### config.mk
export PLATFORM = asap7
export DESIGN_NAME = instr_prefetch_queue
export DESIGN_NICKNAME = d
export VERILOG_FILES = /design/src/rtl/instr_prefetch_queue.sv
export SDC_FILE = /design/constraint.sdc
export NUM_CORES = 1
export LEC_CHECK = 0
export BUFFER_PORTS_ARGS = -buffer_cell BUFx2_ASAP7_75t_R
export CORE_ASPECT_RATIO = 1.2
export CORE_MARGIN = 1
export CORE_UTILIZATION = 30
export CORNER = TC
export DETAILED_ROUTE_END_ITERATION = 16
export GPL_TIMING_DRIVEN = 0
export PLACE_DENSITY_LB_ADDON = 0.1
export SLEW_MARGIN = 25
export SYNTH_ARGS = -nofsm -noshare
export SYNTH_HDL_FRONTEND = slang
export SYNTH_SLANG_ARGS = --single-unit
### constraint.sdc
# times in ps, capacitances in fF
create_clock -name clock -period 640 [get_ports clock]
set_input_delay 64 -clock clock [delete_from_list [all_inputs] [get_ports clock]]
set_output_delay 64 -clock clock [all_outputs]
set_load 0.5 [all_outputs]
### src/rtl/instr_prefetch_queue.sv
// instr_prefetch_queue: sequential instruction fetch into a small
// PC-tagged FIFO, presented to decode over valid/ready.
// Ports:
//   clock, reset          : rising-edge clock, sync active-high reset
//   redirect_valid/pc     : flush queue and restart fetch at redirect_pc
//   imem_req/addr         : one-cycle read request pulse and address
//   imem_rvalid/rdata     : read return (>=1 cycle after request)
//   instr_valid/data/pc   : queue head towards decode
//   instr_ready           : decode takes the head this cycle
module instr_prefetch_queue #(
  parameter int ADDR_W = 32,
  parameter int DATA_W = 32,
  parameter int DEPTH = 4,
  parameter logic [ADDR_W-1:0] RESET_PC = '0
) (
  input  logic              clock,
  input  logic              reset,
  input  logic              redirect_valid,
  input  logic [ADDR_W-1:0] redirect_pc,
  output logic              imem_req,
  output logic [ADDR_W-1:0] imem_addr,
  input  logic              imem_rvalid,
  input  logic [DATA_W-1:0] imem_rdata,
  output logic              instr_valid,
  output logic [DATA_W-1:0] instr_data,
  output logic [ADDR_W-1:0] instr_pc,
  input  logic              instr_ready
);

  localparam int PW = $clog2(DEPTH);
  localparam logic [PW:0] FULL = (PW+1)'(DEPTH);

  typedef enum logic [1:0] {
    IDLE,
    WAIT,
    DISCARD
  } state_t;

  state_t            state;
  logic [ADDR_W-1:0] fetch_pc;
  logic [PW-1:0]     rd_ptr;
  logic [PW-1:0]     wr_ptr;
  logic [PW:0]       count;
  logic [DATA_W-1:0] data_q [DEPTH];
  logic [ADDR_W-1:0] pc_q [DEPTH];
  logic              push;
  logic              pop;

  // fetch_pc stays at the outstanding address until its data returns,
  // so it doubles as the tag of the word being pushed.
  assign push = (state == WAIT) && imem_rvalid && !redirect_valid;
  assign pop = instr_valid && instr_ready && !redirect_valid;

  assign instr_valid = (count != '0);
  assign instr_data = data_q[rd_ptr];
  assign instr_pc = pc_q[rd_ptr];

  always_ff @(posedge clock) begin
    if (reset) begin
      state <= IDLE;
      fetch_pc <= RESET_PC;
      imem_req <= 1'b0;
      imem_addr <= '0;
    end else if (redirect_valid) begin
      fetch_pc <= redirect_pc;
      imem_req <= 1'b0;
      // A request still in flight must be swallowed when it returns.
      state <= (state != IDLE && !imem_rvalid) ? DISCARD : IDLE;
    end else begin
      imem_req <= 1'b0;
      unique case (state)
        IDLE: begin
          // In IDLE nothing is outstanding, so count alone bounds space.
          if (count < FULL) begin
            imem_req <= 1'b1;
            imem_addr <= fetch_pc;
            state <= WAIT;
          end
        end
        WAIT: begin
          if (imem_rvalid) begin
            fetch_pc <= fetch_pc + ADDR_W'(4);
            state <= IDLE;
          end
        end
        DISCARD: begin
          if (imem_rvalid) state <= IDLE;
        end
        default: state <= IDLE;
      endcase
    end
  end

  always_ff @(posedge clock) begin
    if (reset) begin
      rd_ptr <= '0;
      wr_ptr <= '0;
      count <= '0;
      for (int i = 0; i < DEPTH; i++) begin
        data_q[i] <= '0;
        pc_q[i] <= '0;
      end
    end else if (redirect_valid) begin
      rd_ptr <= '0;
      wr_ptr <= '0;
      count <= '0;
    end else begin
      if (push) begin
        data_q[wr_ptr] <= imem_rdata;
        pc_q[wr_ptr] <= fetch_pc;
        wr_ptr <= wr_ptr + PW'(1);
      end
      if (pop) rd_ptr <= rd_ptr + PW'(1);
      if (push && !pop) count <= count + (PW+1)'(1);
      else if (pop && !push) count <= count - (PW+1)'(1);
    end
  end

endmodule

**Word-level counts from Yosys, hierarchy flattened**

Memory sizes are Yosys's and may differ from the RTL's. A register that Yosys moved wholly into a read port is not among the register bits.
Index checks and enable logic that the tools add are counted.

- Register bits after elaboration: 74
- Memory bits (writable): 256
- Word-level logic and storage cells: 73
- Memories kept: 2

- Add/subtract/negate cells: 5
- $lt $le $gt $ge: 1
- Equality and inequality tests: 4
- Muxes and demuxes: 27
- Bitwise gates (word level): 2
- Reductions and logical operators: 25

Memory list:

| memory | words | width | read ports | clocked after memory_dff | write ports | line | text |
|---|---|---|---|---|---|---|---|
| data_q | 4 | 32 | 1 | 1 | 4 | 44 | `logic [DATA_W-1:0] data_q [DEPTH];` |
| pc_q | 4 | 32 | 1 | 1 | 4 | 45 | `logic [ADDR_W-1:0] pc_q [DEPTH];` |

Operators by type and width:

| cell | number |
|---|---|
| 32-bit two-way mux | 5 |
| 32-bit OR reduction | 2 |
| 32-bit by 3-bit adder with 32-bit output, second input constant | 1 |
| 2-bit two-way mux | 10 |
| 1-bit two-way mux | 9 |
| 2-bit nonzero test | 4 |
| 1-bit logical AND | 7 |
| 3-bit two-way mux | 2 |
| 2-bit by 1-bit adder with 2-bit output, second input constant | 2 |
| 1-bit logical NOT | 4 |
| 2-bit case mux with 2 select lines | 1 |
| 2-bit AND reduction | 2 |
| 2-bit OR reduction | 2 |
| 3-bit by 1-bit adder with 3-bit output, second input constant | 1 |
| 3-bit < comparator, second input constant | 1 |
| 3-bit by 1-bit inequality test with 1-bit output, second input constant | 1 |
| 3-bit inequality test, second input constant | 1 |
| 3-bit AND reduction | 1 |
| 3-bit nonzero test | 1 |
| 3-bit OR reduction | 1 |
| 3-bit by 1-bit subtractor with 3-bit output, second input constant | 1 |
| 2-bit by 1-bit == test with 1-bit output, second input constant | 1 |
| 2-bit == test, second input constant | 1 |
| 2-bit logical NOT | 1 |
| 1-bit NOT | 2 |

**Longest topological paths before layout**

Gate-level depths: netlist of the first run.

- Depth after elaboration: 9
- Mapped depth: 9

**Least setup slack after synthesis of the first run**

OpenSTA, ideal clock, no wires.

- Kind: flip-flop to flip-flop
- Start: register state[1]
- End: memory pc_q[0][16]
- Setup time: 21.5 ps
- Arrival: 290.0 ps
- Required time: 618.5 ps
- Path slack: 328.4 ps
- Cell stages (with the launch flop): 8
- Period minus slack after synthesis: 311.6 ps
- Path through: DFFHQNx1 -> INVx1 -> OR3x1 -> OR5x1 -> BUFx2 -> BUFx2 -> BUFx3 -> OAI21x1

RTL lines:

| what | line | text |
|---|---|---|
| start: declaration | 39 | `state_t state;` |
| start signal: assignment | 68 | `state <= (state != IDLE && !imem_rvalid) ? DISCARD : IDLE;` |
| end: declaration | 45 |  |

==> reports/results.tsv, run 1 <==
metric	value	unit
drtIter0Drc	268	
critical_path.cell_chain	BUFx2 > BUFx2 > BUFx2 > NAND2x1 > OA211x2 > AO21x1 > BUFx2	
power_density	4760	nW/um2
coreArea	741	um2
cts_resized	0	
relSlewSlack	0.664	
finalCriticalPeriod	424	ps
vdd_ir_drop_max	1940	uV
path_class	reg -> out	
crit_top_cell	BUFx2	
status	finished, final reports clean	
cp_slowest_cell	BUFx2	
cp_num_buf_inv	4	
seq_area_frac_synth	0.430	
skew	9.81	ps
place_congestion	0.557	
grt_use_total	0.0907	
area_growth	12.8	%
htreeDepth	1	
port_buffers	165	
crit_path_start_kind	flip-flop	
numCtsBuffers	21	
cts_tree	done	
yosysWarningCount	1	
antennaDiodeCount	0	
maxCapViolCount	0	
grt_overflow_total	0	
finalHoldViolCount	0	
m3_length	3300	um
viasPerCell	7.58	
synth_fp_nets	1827	
total_power	0.00121	W
drc	0	
setup_viol	0	
io_pins	167	
synth-seq-cells	332	
detail_route.wirelength	6680	um
clk_latency	94	ps
path_delay_family	buffers and inverters	
std_cell_rows	110	
fp.dieW	27.0	um
wl_m2	2810	um
grt_pass1_wl	9640	um
cts-root-buf	BUFx8	
worst_slew_pin_slew	108	ps
route.m4.wl	423	um
dieHeight	32.0	um
yosysUniqueCellTypes	26	
layout-drive-gt1-share	0.316	
grt_pass1_vias	15279	
final_nets	2049	
postCtsSetupBuffers	0	
worstPathRequired	576	ps
slowest_delay	54	ps
clk_pin_slew	17	ps
grt_setup_unrepaired	no	
ant_nets	0	
initial_core_util	0.304	
cts_num_sinks	332	
routedWlPerCell	3.02	um
worstPathArrival	360	ps
slew_violations	0	
dp.final_hpwl	4810	um
cp-end-kind	output pin	
die_area	864	um2
vias	16780	
path_max_fanout	10	
finalCritPeriodShare	0.662	
dr.pass1.iters	4	
p_leak	251	nW
netlist_instances	1758	
netlist_area	225	um2
max_freq	2.36	GHz
grt_max_degree	22	
hold_path_class	in -> reg	
avgSynthCellArea	0.128	um2
fin_tns_setup	0	ps
clock_path_buffers	3	
sequential cells by signal (all words and copies together) (netlist names), named ones only:
register,flops
pc_q,128
imem_req,1
rd_ptr,2
state,2
count,3
fetch_pc,32
imem_addr,32
data_q,128
wr_ptr,2
power breakdown:
group	switching (W)	total, W	internal, W
sequential	0.00000369	0.000634	0.000630
combinational	0.0000612	0.000104	0.0000431
clock	0.000229	0.000469	0.000240
total	0.000294	0.00121	0.000913
placed cells by master (no fill, tap or decap):
cell type / Yosys / routed
BUFx16f: 0 / 18
OR4x1: 16 / 16
NOR2x1: 74 / 74
BUFx8: 0 / 3
OR2x2: 12 / 12
OR3x1: 120 / 120
XNOR2x1: 2 / 2
AO221x1: 1 / 1
NAND2x1: 112 / 112
BUFx4f: 0 / 4
XNOR2x2: 12 / 12
AND2x2: 15 / 15
AO21x1: 170 / 170
AND4x1: 7 / 7
OA211x2: 101 / 101
OR5x1: 8 / 8
OAI21x1: 172 / 172
DFFHQNx1: 332 / 332
AND3x1: 49 / 49
INVx1: 205 / 205
INVx6: 0 / 1
XOR2x2: 1 / 1
AO32x1: 12 / 12
OA21x2: 72 / 72
INVx5: 0 / 2
AOI21x1: 1 / 1
AO22x1: 81 / 81
BUFx2: 166 / 372
BUFx3: 14 / 14
BUFx10: 0 / 1
NAND3x1: 2 / 2
OR4x2: 1 / 1
cells by family after synthesis:
family	share of synthesized area
and+or+nand+nor	0.165
xor gates and xnor gates	0.0108
AOI/OAI and AO/OA	0.295
buffers and inverters	0.0991
DFF	0.430
routing by layer:
metal  track usage  vias up  part of all wire
M1               -     6404                 -
M2           0.216     9505              0.42
M3           0.191      750              0.49
M4          0.0163      121             0.063
M5          0.0150        0             0.022
M6               0        0                 0
M7               0        -                 0
stage by stage:
stage	hold WS, ps	cells	setup WS (ps)	utilization	area, um2
after global routing	1.49	2213	195	0.342	254
after CTS	3.17	2213	207	0.342	254
after global placement	62.6	2143	260	0.329	243
after floorplan	61.3	1758	328	-	225
after detailed placement	62.6	2143	260	0.329	243
final	6.65	2213	216	0.342	254
Yosys cell counts (all sizes together):
master    n  area share
OR4      17      0.0078
INV     205       0.040
DFFHQN  332        0.43
OA211   101       0.052
NAND2   112       0.044
XNOR2    14       0.010
OA21     72       0.033
OAI21   172       0.089
NOR2     74       0.029
AO32     12      0.0062
AO21    170       0.066
AND4      7      0.0032
OR3     120       0.047
XOR2      1     0.00071
OR2      12      0.0047
BUF     180       0.059
AND3     49       0.019
OR5       8      0.0041
AO22     81       0.047
AO221     1     0.00065
NAND3     2      0.0014
AOI21     1     0.00052
AND2     15      0.0058
path summary, 6_finish.rpt:
kind | depth (start not counted) | slack (ps) | startpoint | endpoint
setup / recovery | 7 | 216 | flip-flop | instr_data[30]
hold / removal | 2 | 7 | redirect_pc[1] | fetch_pc[1]
setup reg to reg | 7 | 276 | state[1] | pc_q[0][12]
hold reg to reg | 2 | 63 | pc_q[0][24] | pc_q[0][24]
layout make-up:
type	count	area, um2
repair buffers	199	14.5
inverters	205	8.97
plain buffers	180	13.3
flip-flops and latches	332	96.8
clock inverters	3	0.321
clock buffers	33	7.48
multi-input cells	1041	106
fillers	3647	487
well taps	220	6.42
worst register-to-register path: cells and delay by family, from the launching register on:
kind,cells,stage delay [ps]
AOI/OAI and AO/OA,1,28
buffers and inverters,4,147
DFF,1,75
and+or+nand+nor,2,102
timing repair:
item	in CTS	in global routing
endpoints found under the hold margin	127	0
setup endpoints to repair	0	0
hold buffers	34	0
No activity file was read; power rests on OpenSTA's default activity.
==> run 2: changes to the inputs <==
--- a/config.mk
+++ b/config.mk
@@ -5,6 +5,7 @@
 export SDC_FILE = /design/constraint.sdc
 export NUM_CORES = 1
 export LEC_CHECK = 0
+export ABC_AREA = 1
 export BUFFER_PORTS_ARGS = -buffer_cell BUFx2_ASAP7_75t_R
 export CORE_ASPECT_RATIO = 1.2
 export CORE_MARGIN = 1
==> constraint.sdc (replaced) <==
# times in ps, capacitances in fF
create_clock -name clock -period 425 [get_ports clock]
set_input_delay 42.5 -clock clock [delete_from_list [all_inputs] [get_ports clock]]
set_output_delay 42.5 -clock clock [all_outputs]
set_load 0.5 [all_outputs]
==> reports/results.tsv, run 2 <==
metric	value	unit
slew_violations	0	
port_buffers	166	
worstRegToRegCells	9	
finalCritPeriodShare	0.922	
crit_path_start_kind	flip-flop	
yosys.area.top_type_share	0.413	
finalHoldViolCount	0	
register_area	96.8	um2
synth_top_area_cell	DFFHQNx1	
grt_pass1_vias	15730	
clock_path_buffers	3	
relSlewSlack	0.632	
fin_tns_setup	0	ps
die_area	897	um2
path_delay_family	buffers and inverters	
worstPathRequired	383	ps
std_cell_rows	113	
avgSynthCellArea	0.133	um2
cp_num_buf_inv	4	
seq_area_frac_synth	0.413	
whs_path_depth	5	
netlist_instances	1762	
fill_cells	3870	
path_class	reg -> out	
crit_top_cell	BUFx2	
drtIter0Drc	253	
synth_fp_nets	1831	
clk_latency	93	ps
synth_most_common_cell	DFFHQNx1	
area_growth	15.8	%
dieHeight	32.6	um
vdd_ir_drop_max	3980	uV
place_congestion	0.564	
critical_path.cell_chain	INVx1 > BUFx2 > BUFx2 > AO21x1 > AO21x1 > NAND2x1 > BUFx2	
multiInputGateArea	119	um2
maxCapViolCount	0	
worstPathArrival	349	ps
cts_tree	done	
htreeDepth	1	
finalCriticalPeriod	392	ps
final_common_cell	BUFx2	
vias	16805	
fp.dieW	27.5	um
p_int	0.00143	W
ant_nets	0	
initial_core_util	0.302	
clkPwrFrac	0.394	
status	finished, final reports clean	
detail_route.wirelength	6800	um
netlist_area	234	um2
hold_path_class	in -> reg	
synthFlopType	DFFHQNx1	
fin_util	0.350	
fin_ws	33.3	ps
dp_slack	87.2	ps
dr.pass1.iters	3	
cp_slowest_cell	DFFHQNx1	
synth_common_cells	DFFHQNx1 (332), AO21x1 (279), OAI21x1 (222)	
skew	9.90	ps
p_switching	0.000463	W
max_freq	2.55	GHz
drc	0	
p_leak	254	nW
worst_slew_pin_slew	118	ps
final_cell_mix	BUFx2 (404), DFFHQNx1 (332), AO21x1 (279)	
routedWlPerCell	2.88	um
cp-end-kind	output pin	
grt_max_degree	23	
synth-seq-cells	332	
dp_cells	2211	
cts_num_sinks	332	
slowest_delay	58	ps
comb_power_share	0.098	
r2r_slack	83	ps
grt_overflow_total	0	
postCtsSetupBuffers	0	
yosysWarningCount	1	
synth_area_leaders	DFFHQNx1 (41%), OAI21x1 (11%), AO21x1 (10%), NAND2x1 (7.1%), OR3x1 (5.0%)	
coreArea	776	um2
antennaDiodeCount	0	
cts-root-buf	BUFx8	
grt_pass1_wl	9900	um
reg_top3	data_q x128, pc_q x128	
grt_use_total	0.0899	
io_pins	167	
final-instance-count-excl-fill	2360	
final_nets	2133	
swShare	0.245	
dp.final_hpwl	5070	um
grt_setup_unrepaired	no	
power_density	6980	nW/um2
layout-drive-gt1-share	0.267	
yosysUniqueCellTypes	30	
clk_pin_slew	18	ps
critical_path_cell_count	7	
seqPwrFrac	0.507	
setup_viol	0	
viasPerCell	7.12	
path_max_fanout	10	
synthArstFlopShare	0	
numCtsBuffers	20	
-- run 2: changes by cell type in the layout (fill, tap and decap cells not counted), moves of 62 or more --
cell / delta
AO21x1: +109
AO22x1: -80
INVx1: -81
NAND2x1: +78
NAND3x1: +65
OA211x2: -68
OA21x2: -62
OAI22x1: +64
-- run 2: worst paths after layout --
path / end / startpoint
max reg2reg: data_q[3][26] / state[0]
min: fetch_pc[15] / redirect_pc[15]
min reg2reg: pc_q[2][18] / pc_q[2][18]
max: instr_pc[11] / flip-flop
-- run 2: cell type report --
cell class                      count  area share
Clock inverter                      1    0.000269
Sequential cell                   332       0.357
Multi-Input combinational cell   1144       0.437
Clock buffer                       34      0.0309
Inverter                          128      0.0209
Tap cell                          283      0.0304
Timing Repair Buffer              280      0.0753
Buffer                            158      0.0482
-- run 2: worst reg2reg max path, delay by kind of cell, from the launching register on --
| family | cells | stage delay, ps |
|---|---|---|
| flip-flops | 1 | 66 |
| AO/OA/AOI/OAI | 1 | 21 |
| AND/OR/NAND/NOR | 5 | 132 |
| buffers and inverters | 3 | 106 |
-- run 2: cell families (layout without fill, tap and decap cells) --
kind of cell	after synthesis	in the layout	share of synthesized area
AO/OA/AOI/OAI	643	643	0.294
AND/OR/NAND/NOR	496	496	0.209
flip-flops	332	332	0.413
buffers and inverters	286	601	0.0800
XOR/XNOR	5	5	0.00342
-- run 2: stage by stage --
step / hold slack [ps] / power, W / area (um2)
finish: 6.93 / 0.00189 / 271
global route: 3.24 / 0.00194 / 271
floorplan: 49.2 / 0.00110 / 234
CTS: 0.220 / 0.00191 / 271
global placement: 50.7 / 0.00116 / 254
detailed placement: 51.0 / 0.00116 / 254
-- run 2: timing repair --
item,in CTS,in global routing
hold buffers,114,0
gates resized for setup,0,0
endpoints found under the hold margin,160,0
-- run 2: power by group through the flow --
stage | combinational [W] | clock [W] | sequential (W)
floorplan | 0.000115 | 0 | 0.000989
global placement | 0.000170 | 0 | 0.000992
detailed placement | 0.000170 | 0 | 0.000992
CTS | 0.000188 | 0.000760 | 0.000961
global route | 0.000197 | 0.000783 | 0.000958
finish | 0.000186 | 0.000746 | 0.000960
-- run 2: layer usage --
metal  track usage  wire length (um)  vias to the layer above
M1               -                 -                     6582
M2           0.212              2860                     9462
M3           0.191              3410                      657
M4          0.0173               405                      104
M5          0.0129               121                        0
M6               0                 0                        0
M7               0                 0                        -
